**src/rtl/sm2201_camac_cycle_sequencer_if.sv**
```systemverilog
// ISA I/O side and CAMAC branch side of the SM2201 cycle sequencer.
//   isa_*  : ISA slave port (strobes active-low, aen=1 means DMA cycle)
//   cb_*   : CAMAC branch port (address, data, direction, strobe, Q)
//   timeout_err : sticky CAMAC no-response flag
// slave  : the sequencer itself
// master : the environment (ISA host plus CAMAC responder)
interface sm2201_camac_cycle_sequencer_if;
    logic        isa_ior;
    logic        isa_iow;
    logic        isa_aen;
    logic [9:0]  isa_addr;
    logic [7:0]  isa_data_in;
    logic [7:0]  isa_data_out;
    logic        isa_data_oe;
    logic        isa_chrdy;
    logic [11:0] cb_addr;
    logic [15:0] cb_data_out;
    logic [15:0] cb_data_in;
    logic        cb_b_b1;
    logic        cb_strobe;
    logic        cb_q;
    logic        timeout_err;

    modport slave (
        input  isa_ior, isa_iow, isa_aen, isa_addr, isa_data_in, cb_data_in, cb_q,
        output isa_data_out, isa_data_oe, isa_chrdy, cb_addr, cb_data_out,
               cb_b_b1, cb_strobe, timeout_err
    );

    modport master (
        output isa_ior, isa_iow, isa_aen, isa_addr, isa_data_in, cb_data_in, cb_q,
        input  isa_data_out, isa_data_oe, isa_chrdy, cb_addr, cb_data_out,
               cb_b_b1, cb_strobe, timeout_err
    );
endinterface

```
**src/rtl/sm2201_camac_cycle_sequencer.sv**
```systemverilog
// SM2201 ISA-to-CAMAC cycle sequencer.
// Five-byte I/O window at BASE_ADDR:
//   +0 data low byte (runs a CAMAC cycle), +1 data high-byte holding register,
//   +2 cb_addr[7:0], +3 cb_addr[11:8], +4 status {7'b0, timeout_err}.
// Ports:
//   isa_clk   : single system clock, all state on its rising edge
//   isa_reset : synchronous active-high reset
//   bus       : ISA + CAMAC signals (slave modport)
// An offset-0 access holds isa_chrdy low while the CAMAC cycle runs
// (SETUP -> STROBE -> WAIT_Q -> DONE) and releases it in DONE.
module sm2201_camac_cycle_sequencer #(
    parameter logic [9:0] BASE_ADDR      = 10'h106,
    parameter int         STROBE_CYCLES  = 4,
    parameter int         TIMEOUT_CYCLES = 64
) (
    input  logic                              isa_clk,
    input  logic                              isa_reset,
    sm2201_camac_cycle_sequencer_if.slave     bus
);

    typedef enum logic [2:0] {IDLE, SETUP, STROBE, WAIT_Q, DONE} state_t;

    state_t      state, state_nxt;
    logic        ior_q, iow_q;
    logic        hit;
    logic [2:0]  off;
    logic        rd_start, wr_start, start;
    logic        is_wr;        // current CAMAC cycle is a write
    logic        q_seen;       // cb_q already observed in this cycle
    logic [3:0]  strobe_cnt;
    logic [7:0]  tmo_cnt;
    logic        strobe_last, tmo_last;
    logic [7:0]  hold;
    logic [7:0]  rd_data;
    logic [11:0] cb_addr_q;
    logic [15:0] cb_data_out_q;
    logic        tmo_err_q;
    logic [7:0]  reg_mux;

    assign hit = !bus.isa_aen && (bus.isa_addr >= BASE_ADDR) &&
                 ({1'b0, bus.isa_addr} <= ({1'b0, BASE_ADDR} + 11'd4));
    assign off = 3'(bus.isa_addr - BASE_ADDR);

    // A start needs a high-to-low transition seen on consecutive edges;
    // both strobes low together is treated as bus noise, not a cycle.
    assign rd_start = ior_q && !bus.isa_ior && bus.isa_iow;
    assign wr_start = iow_q && !bus.isa_iow && bus.isa_ior;
    assign start    = (state == IDLE) && hit && (rd_start || wr_start);

    assign strobe_last = (strobe_cnt == 4'(STROBE_CYCLES - 1));
    assign tmo_last    = (tmo_cnt == 8'(TIMEOUT_CYCLES - 1));

    always_ff @(posedge isa_clk) begin
        if (isa_reset) state <= IDLE;
        else           state <= state_nxt;
    end

    always_comb begin
        state_nxt = state;
        case (state)
            IDLE:    if (start && off == 3'd0) state_nxt = SETUP;
            SETUP:   state_nxt = STROBE;
            STROBE:  if (strobe_last) state_nxt = WAIT_Q;
            // Timeout can only expire here because TIMEOUT_CYCLES > STROBE_CYCLES.
            WAIT_Q:  if (q_seen || bus.cb_q || tmo_last) state_nxt = DONE;
            DONE:    if (bus.isa_ior && bus.isa_iow) state_nxt = IDLE;
            default: state_nxt = IDLE;
        endcase
    end

    always_ff @(posedge isa_clk) begin
        if (isa_reset) begin
            ior_q         <= 1'b1;
            iow_q         <= 1'b1;
            is_wr         <= 1'b0;
            q_seen        <= 1'b0;
            strobe_cnt    <= '0;
            tmo_cnt       <= '0;
            hold          <= '0;
            rd_data       <= '0;
            cb_addr_q     <= '0;
            cb_data_out_q <= '0;
            tmo_err_q     <= 1'b0;
        end else begin
            ior_q <= bus.isa_ior;
            iow_q <= bus.isa_iow;

            if (start && wr_start) begin
                case (off)
                    3'd0:    cb_data_out_q <= {hold, bus.isa_data_in};
                    3'd1:    hold <= bus.isa_data_in;
                    3'd2:    cb_addr_q[7:0] <= bus.isa_data_in;
                    3'd3:    cb_addr_q[11:8] <= bus.isa_data_in[3:0];
                    3'd4:    if (bus.isa_data_in[0]) tmo_err_q <= 1'b0;
                    default: ;
                endcase
            end
            if (start && off == 3'd0) begin
                is_wr  <= wr_start;
                q_seen <= 1'b0;
            end

            if (state == SETUP) begin
                strobe_cnt <= '0;
                tmo_cnt    <= '0;
            end
            if (state == STROBE) strobe_cnt <= strobe_cnt + 4'd1;
            if (state == STROBE || state == WAIT_Q) begin
                tmo_cnt <= tmo_cnt + 8'd1;
                // Only the first Q response carries data for this cycle.
                if (bus.cb_q && !q_seen) begin
                    q_seen <= 1'b1;
                    if (!is_wr) begin
                        rd_data <= bus.cb_data_in[7:0];
                        hold    <= bus.cb_data_in[15:8];
                    end
                end
            end
            if (state == WAIT_Q && !q_seen && !bus.cb_q && tmo_last) begin
                tmo_err_q <= 1'b1;
                rd_data   <= 8'hFF;
                hold      <= 8'hFF;
            end
        end
    end

    always_comb begin
        reg_mux = rd_data;
        case (off)
            3'd1:    reg_mux = hold;
            3'd2:    reg_mux = cb_addr_q[7:0];
            3'd3:    reg_mux = {4'h0, cb_addr_q[11:8]};
            3'd4:    reg_mux = {7'h00, tmo_err_q};
            default: reg_mux = rd_data;
        endcase
    end

    assign bus.isa_data_out = hit ? reg_mux : rd_data;
    assign bus.isa_data_oe  = hit && !bus.isa_ior;
    assign bus.isa_chrdy    = (state == IDLE) || (state == DONE);
    assign bus.cb_strobe    = (state == STROBE);
    assign bus.cb_b_b1      = is_wr && (state == SETUP || state == STROBE || state == WAIT_Q);
    assign bus.cb_addr      = cb_addr_q;
    assign bus.cb_data_out  = cb_data_out_q;
    assign bus.timeout_err  = tmo_err_q;

endmodule

```
**src/flat_wrapper.sv**
```systemverilog
// flat-port wrapper written by rule: the top's interface ports become plain ports
module sm2201_camac_cycle_sequencer_flat 
#(
    parameter logic [9:0] BASE_ADDR      = 10'h106,
    parameter int         STROBE_CYCLES  = 4,
    parameter int         TIMEOUT_CYCLES = 64
)
  (isa_clk, isa_reset, bus_isa_ior, bus_isa_iow, bus_isa_aen, bus_isa_addr, bus_isa_data_in, bus_cb_data_in, bus_cb_q, bus_isa_data_out, bus_isa_data_oe, bus_isa_chrdy, bus_cb_addr, bus_cb_data_out, bus_cb_b_b1, bus_cb_strobe, bus_timeout_err);
  sm2201_camac_cycle_sequencer_if bus_i ();
  input  logic isa_clk;
  input  logic isa_reset;
  input wire logic [$bits(bus_i.isa_ior)-1:0] bus_isa_ior;
  input wire logic [$bits(bus_i.isa_iow)-1:0] bus_isa_iow;
  input wire logic [$bits(bus_i.isa_aen)-1:0] bus_isa_aen;
  input wire logic [$bits(bus_i.isa_addr)-1:0] bus_isa_addr;
  input wire logic [$bits(bus_i.isa_data_in)-1:0] bus_isa_data_in;
  input wire logic [$bits(bus_i.cb_data_in)-1:0] bus_cb_data_in;
  input wire logic [$bits(bus_i.cb_q)-1:0] bus_cb_q;
  output wire logic [$bits(bus_i.isa_data_out)-1:0] bus_isa_data_out;
  output wire logic [$bits(bus_i.isa_data_oe)-1:0] bus_isa_data_oe;
  output wire logic [$bits(bus_i.isa_chrdy)-1:0] bus_isa_chrdy;
  output wire logic [$bits(bus_i.cb_addr)-1:0] bus_cb_addr;
  output wire logic [$bits(bus_i.cb_data_out)-1:0] bus_cb_data_out;
  output wire logic [$bits(bus_i.cb_b_b1)-1:0] bus_cb_b_b1;
  output wire logic [$bits(bus_i.cb_strobe)-1:0] bus_cb_strobe;
  output wire logic [$bits(bus_i.timeout_err)-1:0] bus_timeout_err;
  assign bus_i.isa_ior = bus_isa_ior;
  assign bus_i.isa_iow = bus_isa_iow;
  assign bus_i.isa_aen = bus_isa_aen;
  assign bus_i.isa_addr = bus_isa_addr;
  assign bus_i.isa_data_in = bus_isa_data_in;
  assign bus_i.cb_data_in = bus_cb_data_in;
  assign bus_i.cb_q = bus_cb_q;
  assign bus_isa_data_out = bus_i.isa_data_out;
  assign bus_isa_data_oe = bus_i.isa_data_oe;
  assign bus_isa_chrdy = bus_i.isa_chrdy;
  assign bus_cb_addr = bus_i.cb_addr;
  assign bus_cb_data_out = bus_i.cb_data_out;
  assign bus_cb_b_b1 = bus_i.cb_b_b1;
  assign bus_cb_strobe = bus_i.cb_strobe;
  assign bus_timeout_err = bus_i.timeout_err;
  sm2201_camac_cycle_sequencer #(.BASE_ADDR(BASE_ADDR), .STROBE_CYCLES(STROBE_CYCLES), .TIMEOUT_CYCLES(TIMEOUT_CYCLES)) u_core (.isa_clk(isa_clk), .isa_reset(isa_reset), .bus(bus_i));
endmodule
```
**config.mk**
```make
export PLATFORM = asap7
export DESIGN_NAME = sm2201_camac_cycle_sequencer_flat
export DESIGN_NICKNAME = d
export VERILOG_FILES = /design/src/rtl/sm2201_camac_cycle_sequencer_if.sv /design/src/rtl/sm2201_camac_cycle_sequencer.sv /design/src/flat_wrapper.sv
export SDC_FILE = /design/constraint.sdc
export NUM_CORES = 1
export LEC_CHECK = 0
export ABC_AREA = 0
export BUFFER_PORTS_ARGS = -buffer_cell BUFx2_ASAP7_75t_R
export CAP_MARGIN = 20
export CORE_MARGIN = 3
export CORE_UTILIZATION = 54
export CORNER = BC
export DETAILED_ROUTE_END_ITERATION = 8
export GPL_TIMING_DRIVEN = 0
export MAX_ROUTING_LAYER = M5
export PLACE_DENSITY = 0.8
export SLEW_MARGIN = 20
export SYNTH_ARGS = -nofsm -noshare
export SYNTH_HDL_FRONTEND = slang
export SYNTH_SLANG_ARGS = --single-unit
```
**constraint.sdc**
```tcl
# times in ps, capacitances in fF
create_clock -name isa_clk -period 305 [get_ports isa_clk]
set_clock_uncertainty 20 [all_clocks]
set_input_delay 61 -clock isa_clk [delete_from_list [all_inputs] [get_ports isa_clk]]
set_output_delay 61 -clock isa_clk [all_outputs]
set_load 1 [all_outputs]
```
Word-level counts from Yosys, hierarchy flattened --
Cells that the tools add are included. Widths: inputs -> output; s select.
Storage, ports and cells: input port bits 40, logic and storage cells 105, output and inout bits 41, register bits after elaboration 64
Cells by class: muxes and demuxes 28, magnitude comparators 2, eq/ne operators 15, add/sub/neg operators 3, reduce and logical (&&, ||, !) cells 44
Operator list (number):
- $mux 8 | 13
- $pmux 8 s4 | 1
- $logic_and 1x1->1 | 17
- $pmux 3 s5 | 1
- $reduce_bool 2->1 | 7
- $eq 3x2->1 const B | 4
- $mux 3 | 4
- $ge 10x9->1 const B | 1
- $le 10x9->1 const B | 1
- $add 8x1->8 const B | 1
- $eq 8x6->1 const B | 1
- $mux 4 | 2
- $ne 2x1->1 const B | 4
- $logic_or 1x1->1 | 7
- $mux 1 | 7
- $eq 3x1->1 const B | 2
- $eq 3x3->1 const B | 2
- $logic_not 3->1 | 2
- $reduce_and 2->1 | 3
- $reduce_and 3->1 | 2
- $logic_not 1->1 | 5
- $add 4x1->4 const B | 1
- $eq 4x2->1 const B | 1
- $reduce_and 4->1 | 1
- other kinds (2) | 2

Longest topological paths before layout --
Gate-level depths: netlist of run 1.
word-level depth 11, gate-level depth with buffers 10, depth with buffers taken out 7

Worst setup path after synthesis of run 1 --
OpenSTA, ideal clock, no wires.
path type input to output, start input bus_isa_addr[1], end output bus_isa_data_out[0], path buffers 2, stages 8, arrival time 208.3 ps, setup slack 15.7 ps, path through BUFx6f -> AOI21x1 -> OR4x1 -> OR2x2 -> AO21x1 -> BUFx2 -> OR3x1 -> OA21x2
On the way: longest elaborated chain between the ends 4, elaborated cells on any way between the ends 11, classes of those cells add/sub (1); order compare (2); eq/ne (4); mux (2); reduce/logical (2)
Ends and longest elaborated chain:
- start: declaration | RTL line flat_wrapper.sv:15 | input wire logic [$bits(bus_i.isa_addr)-1:0] bus_isa_addr;
- $sub 3x3->3 / $ge 10x9->1 (equally long branches) | RTL line sm2201_camac_cycle_sequencer.sv:42, sm2201_camac_cycle_sequencer.sv:40
- $eq 3x3->1, or another cell as far along | RTL line sm2201_camac_cycle_sequencer.sv:129 | case (off)
- $pmux 8 s4 / $logic_and 1x1->1 (equally long branches) | RTL line sm2201_camac_cycle_sequencer.sv:129, sm2201_camac_cycle_sequencer.sv:40
- $mux 8 * | RTL line sm2201_camac_cycle_sequencer.sv:138 | assign bus.isa_data_out = hit ? reg_mux : rd_data;
- end: declaration | RTL line flat_wrapper.sv:19 | output wire logic [$bits(bus_i.isa_data_out)-1:0] bus_isa_data_out;
Mark *: on every way between the ends. The rest lies on a longest branch, timed or not.

Worst setup path in the final report of run 1 --
start input bus_isa_addr[1], end output bus_isa_data_out[6]
The elaborated chain is that of the path after synthesis.

==> impl_metrics.csv, run 1 <==
group,metric,value,unit
detailed_routing,dr.first_iter.drc_count,117,
finish,antenna_cells,0,
synth,ys_ff_latch,64,
power_and_ir_drop,powerDensity,9790,nW/um^2
clock_network,cts_sinks,64,
detailed_routing,vias,4018,
detailed_routing,wl_m2,475,microns
synth,synth_nets,454,
power_and_ir_drop,p_leak,41.6,nW
finish,drive_gt1_frac,0.421,
timing,hold_viol,0,
placed_design,dp.final_hpwl,1030,microns
timing,min_period,298,ps
clock_network,tritoncts,"done",
timing,slew_headroom,0.851,
detailed_routing,wl_m4,156,microns
worst_setup_path,worst-r2r-cell-count,10,
synth,synth_cell_types,28,
global_routing,grt_pass1_wl,1950,microns
synth,syn_inst,414,
floorplanning,initial_utilization,0.567,
timing,final.setup.worst_slack,6.63,ps
synth,avgSynthCellArea,0.120,sq um
clock_network,clk_pin_slew_worst_paths,27,ps
worst_setup_path,startpoint_type,"primary input",
detailed_routing,m3WireLength,604,microns
detailed_routing,via_per_inst,6.92,
floorplanning,io_pins,81,
detailed_routing,top_layer,"M5",
synth,ys_seq_area_frac,0.375,
worst_setup_path,worstSetupEndpointType,"primary output",
clock_network,numCtsBuffers,9,
timing,finalSetupViolCount,0,
placed_design,place.port_buffers,78,
timing,worst_pin_slew,47.7,ps
floorplanning,core,87.7,sq um
worst_setup_path,crit_arrival,217,ps
detailed_routing,drc,0,
timing,rsz0062_at_grt,"no",
floorplanning,die_w,15.6,microns
timing,finalSetupTns,0,ps
global_routing,grt_max_degree,13,
detailed_routing,wirelength,1300,microns
finish,final_cell_mix,"BUFx2 (106), DFFHQNx1 (64), INVx1 (63), OA211x2 (41), NAND2x1 (33)",
finish,syn2layout_area_growth,20.0,%
clock_network,root_buffer,"BUFx2",
timing,drv_slew,0,
synth,yosysWarnings,1,
placed_design,routabilityCongestion,0.639,
floorplanning,rows,34,
placed_design,dp_cells,560,
detailed_routing,first_pass_iters,3,
finish,fin_nets,548,
status,outcome,"completed",
clock_network,clock_latency,47,ps
clock_network,clockBufferDepth,2,
timing,min_period_over_period,0.978,
min_path,whs_path_depth,3,
finish,layout.cells.most_common,"BUFx2",
flow_run,maxCapViolations,0,
floorplanning,dieArea,243,sq um
min_path,min_path_type,"primary input to register",
finish,fin_cells,581,
placed_design,place_ws,-21.8,ps
power_and_ir_drop,irDropWorstVdd,3.41,mV
global_routing,grt_pass1_vias,3664,
synth,synth-main-ff-cell,"DFFHQNx1",
worst_setup_path,path_class,"primary input to primary output",
global_routing,globalRouteOverflowTotal,0,
timing,fmax,3350,MHz
clock_network,cts_hold_buf,0,
global_routing,grt_usage,0.0812,
detailed_routing,ant_nets,0,
synth,synth_async_sr_flop_share,0,
floorplanning,die_h,15.6,microns
clock_network,htree_levels,3,
worst_setup_path,critPathRequiredTime,224,ps
worst_setup_path,worst-path-max-fanout,10,
synth,netlist_area,49.7,sq um
detailed_routing,wl_per_cell,2.23,microns
==> layout make-up <==
cell class / instances / area [sq um]
fill: 495 / 28.1
multi-input combinational: 259 / 25.9
sequential: 64 / 18.7
timing repair buffer: 84 / 6.21
inverter: 64 / 2.81
buffer: 26 / 2.49
tap: 68 / 1.98
clock buffer: 11 / 1.12
clock inverter: 5 / 0.452
==> path summary, 6_finish.rpt <==
| check | start | slack, ps | to |
|---|---|---|---|
| min reg2reg | u_core.tmo_cnt[4] | 28 | u_core.tmo_cnt[4] |
| max | bus_isa_addr[1] | 7 | bus_isa_data_out[6] |
| min | bus_cb_data_in[15] | 10 | u_core.hold[7] |
| max reg2reg | u_core.state[1] | 33 | u_core.bus.cb_addr[7] |
==> synthesized netlist by cell type (7+ instances only) <==
cell type / instances / area share
DFFHQNx1: 64 / 0.38
AND3x1: 11 / 0.019
BUFx2: 22 / 0.032
OR2x2: 10 / 0.018
OA21x2: 17 / 0.035
NOR2x1: 24 / 0.042
AO221x1: 7 / 0.021
AOI21x1: 13 / 0.030
AND2x2: 16 / 0.028
NAND2x1: 34 / 0.060
AO21x1: 30 / 0.053
OA211x2: 41 / 0.096
OR3x1: 26 / 0.046
OR4x1: 15 / 0.031
INVx1: 63 / 0.055
==> metal layers <==
metal  track usage  up-vias
M4          0.0299       53
M6               -        0
M5          0.0212        0
M2           0.130     2095
M1               -     1600
M7               -        -
M3           0.122      270
==> state kept, by name, indices dropped and copies added (netlist names) <==
signal and count:
u_core.is_wr 1, u_core.tmo_cnt 8, u_core.bus.timeout_err 1, u_core.ior_q 1
u_core.rd_data 8, u_core.q_seen 1, u_core.iow_q 1, u_core.bus.cb_data_out 16
u_core.state 3, u_core.bus.cb_addr 12, u_core.hold 8, u_core.strobe_cnt 4
==> worst max-delay path: stages <==
cell and delay (ps):
BUFx2 12, BUFx6f 16, AOI21x1 8, OR4x1 27, OR2x2 21, AOI21x1 20, OA211x2 25, AOI21x1 7
BUFx2 16
==> per-stage QoR <==
stage / power (mW) / instance area, sq um / util / hold slack, ps
2_1_floorplan: 0.349 / 49.7 / - / 23.6
5_1_grt: 0.596 / 59.7 / 0.680 / 7.74
3_5_place_dp: 0.366 / 57.4 / 0.654 / 26.6
4_1_cts: 0.582 / 59.2 / 0.675 / 8.69
3_3_place_gp: 0.366 / 57.4 / 0.654 / 25.0
6_report: 0.584 / 59.7 / 0.680 / 9.69
==> timing repair <==
item / CTS / global route
setup endpoints to repair: 8 / 8
pin swaps: 1 / 8
gates resized for setup: 5 / 2
setup buffers: 2 / 4
==> cells by family after synthesis <==
group / Yosys count / share of synthesized area
buffers and inverters: 91 / 0.106
AND/OR/NAND/NOR: 140 / 0.252
AO/OA/AOI/OAI: 118 / 0.263
XOR/XNOR: 1 / 0.00322
flip-flops: 64 / 0.375
==> power breakdown <==
group	total [mW]	switching (mW)	internal, mW
Combinational	0.0413	0.0224	0.0188
Sequential	0.314	0.000156	0.314
Clock	0.228	0.133	0.0958
Total	0.584	0.155	0.429
No activity file was read; power rests on OpenSTA's default activity.
==> run 2: changes to the inputs <==
--- a/config.mk
+++ b/config.mk
@@ -6,15 +6,15 @@
 export NUM_CORES = 1
 export LEC_CHECK = 0
 export ABC_AREA = 0
-export BUFFER_PORTS_ARGS = -buffer_cell BUFx2_ASAP7_75t_R
 export CAP_MARGIN = 20
 export CORE_MARGIN = 3
 export CORE_UTILIZATION = 54
 export CORNER = BC
 export DETAILED_ROUTE_END_ITERATION = 8
+export DONT_BUFFER_PORTS = 1
 export GPL_TIMING_DRIVEN = 0
 export MAX_ROUTING_LAYER = M5
-export PLACE_DENSITY = 0.8
+export PLACE_DENSITY = 0.72
 export SLEW_MARGIN = 20
 export SYNTH_ARGS = -nofsm -noshare
 export SYNTH_HDL_FRONTEND = slang
==> impl_metrics.csv, run 2 (synthesized netlist as in run 1, its figures left out) <==
group,metric,value,unit
status,outcome,"completed",
placed_design,routabilityCongestion,0.610,
detailed_routing,ant_nets,0,
power_and_ir_drop,combPwrFrac,0.048,
finish,fin_cells,508,
power_and_ir_drop,power.switching,133,uW
finish,fin_nets,476,
detailed_routing,wl_m2,468,microns
floorplanning,die_h,15.6,microns
detailed_routing,wl_m4,185,microns
floorplanning,die_w,15.6,microns
detailed_routing,dr.first_iter.drc_count,95,
power_and_ir_drop,irDropWorstVdd,3.86,mV
finish,final_cell_mix,"DFFHQNx1 (64), INVx1 (63), BUFx2 (43), OA211x2 (41), NAND2x1 (34)",
timing,finalSetupViolCount,0,
clock_network,tritoncts,"done",
finish,syn2layout_area_growth,9.35,%
clock_network,clockBufferDepth,2,
detailed_routing,wirelength,1250,microns
placed_design,dp.final_hpwl,973,microns
power_and_ir_drop,p_leak,36.9,nW
clock_network,cts_sinks,64,
flow_run,maxCapViolations,0,
clock_network,clk_pin_slew_worst_paths,23,ps
power_and_ir_drop,clockPowerShare,0.433,
power_and_ir_drop,internal_power,472,uW
clock_network,clock_latency,46,ps
floorplanning,core,87.7,sq um
worst_setup_path,crit_slowest_cell,"OR4x1",
finish,fillers,479,
detailed_routing,m3WireLength,537,microns
clock_network,numCtsBuffers,9,
power_and_ir_drop,swShare,0.220,
detailed_routing,wl_per_cell,2.47,microns
detailed_routing,drc,0,
power_and_ir_drop,p_seq_frac,0.519,
worst_setup_path,crit_family,"simple AND/OR/NAND/NOR gates",
min_path,min_path_type,"primary input to register",
worst_setup_path,crit_path_cell_trace,"BUFx6f -> AOI21x1 -> OR4x1 -> OR2x2 -> AO21x1 -> BUFx2 -> OR3x1 -> OA21x2",
detailed_routing,first_pass_iters,4,
timing,min_period_over_period,0.985,
finish,drive_gt1_frac,0.320,
finish,multiInputGateArea,25.8,sq um
timing,min_period,301,ps
timing,worst_pin_slew,48.4,ps
power_and_ir_drop,powerDensity,11100,nW/um^2
finish,largest_reg_flops,16,
worst_setup_path,worst-path-stages,8,
floorplanning,initial_utilization,0.567,
timing,rsz0062_at_grt,"no",
finish,antenna_cells,0,
min_path,whs_path_depth,2,
global_routing,globalRouteOverflowTotal,0,
clock_network,post_cts_resized,0,
placed_design,dp_cells,482,
finish,layout.cells.most_common,"DFFHQNx1",
worst_setup_path,startpoint_type,"primary input",
global_routing,grt_pass1_wl,1840,microns
worst_setup_path,critPathRequiredTime,224,ps
worst_setup_path,worst-r2r-cell-count,10,
worst_setup_path,worstSetupEndpointType,"primary output",
finish,seq_area,18.7,sq um
worst_setup_path,path_class,"primary input to primary output",
detailed_routing,vias,3727,
timing,hold_viol,0,
timing,slew_headroom,0.849,
worst_setup_path,crit_arrival,220,ps
timing,fmax,3330,MHz
global_routing,grt_pass1_vias,3292,
floorplanning,rows,34,
timing,drv_slew,0,
placed_design,place.port_buffers,0,
global_routing,grt_max_degree,11,
clock_network,htree_levels,3,
detailed_routing,via_per_inst,7.34,
floorplanning,io_pins,81,
timing,finalSetupTns,0,ps
global_routing,grt_usage,0.0778,
worst_setup_path,slowest_delay,33,ps
worst_setup_path,worst-path-max-fanout,10,
worst_setup_path,cp_num_buf_inv,2,
floorplanning,dieArea,243,sq um
clock_network,root_buffer,"BUFx2",
==> run 2: cell types whose count changed in the layout (fill, tap and decap cells not counted), moves of 2 or more <==
| cell | before | now |
|---|---|---|
| INVx3 | 2 | 0 |
| BUFx3 | 6 | 0 |
| INVx5 | 3 | 0 |
| BUFx2 | 106 | 43 |
==> run 2: power groups by stage <==
stage	registers [mW]	logic, mW	clock network (mW)
after floorplan	0.327	0.0219	0
after detailed placement	0.327	0.0252	0
final	0.314	0.0289	0.262
after global placement	0.327	0.0250	0
after global routing	0.314	0.0303	0.273
after CTS	0.314	0.0261	0.263
==> run 2: per-layer routing <==
metal | share of wire | track usage | vias to the layer above
M6 | 0 | - | 0
M1 | - | - | 1455
M3 | 0.43 | 0.104 | 268
M4 | 0.15 | 0.0394 | 57
M7 | 0 | - | -
M2 | 0.37 | 0.128 | 1947
M5 | 0.050 | 0.0232 | 0
==> run 2: cell type report <==
class / count / area share
plain buffers: 27 / 0.0450
clock buffers: 15 / 0.0343
inverters: 64 / 0.0517
multi-input cells: 259 / 0.475
flip-flops and latches: 64 / 0.343
well taps: 68 / 0.0365
repair buffers: 11 / 0.0147
==> run 2: path summary, 6_finish.rpt <==
check             slack (ps)                     to         startpoint
hold reg to reg           26      u_core.tmo_cnt[4]  u_core.tmo_cnt[4]
setup / recovery           4    bus_isa_data_out[0]    bus_isa_addr[1]
setup reg to reg          29  u_core.bus.cb_addr[7]    u_core.state[1]
hold / removal             9           u_core.ior_q        bus_isa_ior
==> run 2: what timing repair did <==
action | 4_1_cts | 5_1_grt
endpoints found under the setup margin | 0 | 0
hold endpoints to repair | 3 | 12
hold buffers | 3 | 8
setup buffers | 0 | 0
==> run 2: per-stage QoR <==
stage / total power [mW] / utilization / hold slack, ps / setup WS [ps] / area [sq um]
2_1_floorplan: 0.349 / - / 23.6 / 15.7 / 49.7
3_3_place_gp: 0.352 / 0.589 / 25.7 / 4.26 / 51.7
3_5_place_dp: 0.352 / 0.589 / 25.8 / 4.73 / 51.7
4_1_cts: 0.603 / 0.613 / 1.61 / 4.09 / 53.8
5_1_grt: 0.617 / 0.620 / 5.74 / 0.113 / 54.4
6_report: 0.605 / 0.620 / 8.51 / 4.42 / 54.4
==> run 3: changes to the inputs <==
--- a/config.mk
+++ b/config.mk
@@ -8,14 +8,13 @@
 export ABC_AREA = 0
 export CAP_MARGIN = 20
 export CORE_MARGIN = 3
-export CORE_UTILIZATION = 54
+export CORE_UTILIZATION = 50
 export CORNER = BC
 export DETAILED_ROUTE_END_ITERATION = 8
 export DONT_BUFFER_PORTS = 1
 export GPL_TIMING_DRIVEN = 0
 export MAX_ROUTING_LAYER = M5
-export PLACE_DENSITY = 0.72
-export SLEW_MARGIN = 20
+export PLACE_DENSITY = 0.68
 export SYNTH_ARGS = -nofsm -noshare
 export SYNTH_HDL_FRONTEND = slang
 export SYNTH_SLANG_ARGS = --single-unit
==> impl_metrics.csv, run 3 (synthesized netlist as in run 1, its figures left out) <==
group,metric,value,unit
worst_setup_path,critPathRequiredTime,224,ps
detailed_routing,first_pass_iters,4,
finish,layout.cells.most_common,"DFFHQNx1",
placed_design,place.port_buffers,0,
worst_setup_path,cpMostUsedCell,"AO21x1",
floorplanning,initial_utilization,0.515,
floorplanning,die_h,16.0,microns
finish,antenna_cells,0,
floorplanning,io_pins,81,
clock_network,cts_sinks,64,
worst_setup_path,startpoint_type,"primary input",
timing,min_period,298,ps
timing,rsz0062_at_grt,"no",
timing,finalSetupViolCount,0,
global_routing,grt_pass1_vias,3338,
finish,seq_area,18.7,sq um
placed_design,dp.final_hpwl,990,microns
clock_network,clockBufferDepth,2,
detailed_routing,ant_nets,0,
detailed_routing,dr.first_iter.drc_count,127,
finish,fin_cells,511,
timing,slew_headroom,0.848,
flow_run,maxCapViolations,0,
timing,hold_viol,0,
finish,final_cell_mix,"DFFHQNx1 (64), INVx1 (63), BUFx2 (41), OA211x2 (41), NAND2x1 (34)",
worst_setup_path,worst-path-max-fanout,9,
finish,fin_nets,476,
timing,fmax,3350,MHz
worst_setup_path,crit_family,"compound AO/OA/AOI/OAI gates",
finish,multiInputGateArea,25.8,sq um
min_path,min_path_type,"primary input to register",
worst_setup_path,cp_num_buf_inv,2,
worst_setup_path,crit_path_cell_trace,"BUFx6f -> AO21x2 -> AO21x1 -> OR2x2 -> AO21x1 -> BUFx3 -> OR3x1 -> OA21x2",
clock_network,clk_pin_slew_worst_paths,25,ps
finish,largest_reg_flops,16,
timing,timing.hold.ws,8.57,ps
detailed_routing,via_per_inst,7.37,
detailed_routing,vias,3764,
clock_network,numCtsBuffers,9,
global_routing,grt_usage,0.0744,
finish,fin_util,0.562,
placed_design,dp_cells,486,
power_and_ir_drop,irDropWorstVdd,3.75,mV
worst_setup_path,crit_slowest_cell,"OR2x2",
detailed_routing,wl_per_cell,2.49,microns
timing,drv_slew,0,
timing,worst_pin_slew,48.5,ps
clock_network,htree_levels,3,
floorplanning,die_w,16.0,microns
global_routing,grt_max_degree,11,
placed_design,routabilityCongestion,0.631,
status,outcome,"completed",
timing,finalSetupTns,0,ps
floorplanning,dieArea,255,sq um
floorplanning,core,96.6,sq um
detailed_routing,wirelength,1270,microns
power_and_ir_drop,powerDensity,10700,nW/um^2
detailed_routing,drc,0,
finish,fillers,545,
power_and_ir_drop,p_leak,36.7,nW
finish,syn2layout_area_growth,9.15,%
worst_setup_path,slowest_delay,23,ps
global_routing,grt_pass1_wl,1870,microns
worst_setup_path,worstSetupEndpointType,"primary output",
worst_setup_path,path_class,"primary input to primary output",
clock_network,tritoncts,"done",
worst_setup_path,crit_arrival,217,ps
finish,drive_gt1_frac,0.319,
floorplanning,rows,36,
clock_network,root_buffer,"BUFx2",
timing,min_period_over_period,0.978,
global_routing,globalRouteOverflowTotal,0,
clock_network,clock_latency,46,ps
## run 3: cell types whose count changed in the layout (fill, tap and decap cells not counted), sizes merged
cell,change
INV,+1
BUF,-2
## run 3: stage by stage
| step | instance area [sq um] | setup slack [ps] | power, mW |
|---|---|---|---|
| 4_1_cts | 53.7 | 2.97 | 0.579 |
| 6_report | 54.3 | 6.84 | 0.582 |
| 2_1_floorplan | 49.7 | 15.7 | 0.349 |
| 5_1_grt | 54.3 | 2.81 | 0.592 |
| 3_3_place_gp | 51.8 | 3.88 | 0.352 |
| 3_5_place_dp | 51.8 | 3.16 | 0.352 |
## run 3: what timing repair did
item                                   4_1_cts  5_1_grt
endpoints found under the hold margin        3       12
resized for setup                            0        1
setup endpoints to repair                    0        1
hold buffers                                 3        8
setup buffers                                0        0
## run 3: report_power, final
group	leakage, nW	switching, mW	internal (mW)
Clock	1.30	0.117	0.122
Combinational	24.9	0.0170	0.0117
Sequential	10.5	0.000163	0.314
## run 3: path summary, 6_finish.rpt
check,start,end,slack [ps],depth (start not counted)
min reg2reg,u_core.tmo_cnt[4],u_core.tmo_cnt[4],27,1
max,bus_isa_addr[0],bus_isa_data_out[0],7,8
max reg2reg,u_core.state[1],u_core.bus.cb_addr[7],30,10
min,bus_cb_data_in[7],u_core.rd_data[7],9,2
## run 3: layer usage
layer | share of wire | wire [microns] | track usage
M4 | 0.097 | 124 | 0.0285
M5 | 0.094 | 119 | 0.0382
M7 | 0 | 0 | -
M6 | 0 | 0 | -
M3 | 0.47 | 592 | 0.105
M2 | 0.34 | 435 | 0.111
## run 3: final cells by class
class | instances | area share
multi-input cells | 259 | 0.475
flip-flops and latches | 64 | 0.344
inverters | 64 | 0.0518
plain buffers | 27 | 0.0454
well taps | 72 | 0.0387
clock buffers | 13 | 0.0287
repair buffers | 11 | 0.0148
clock inverters | 1 | 0.00134
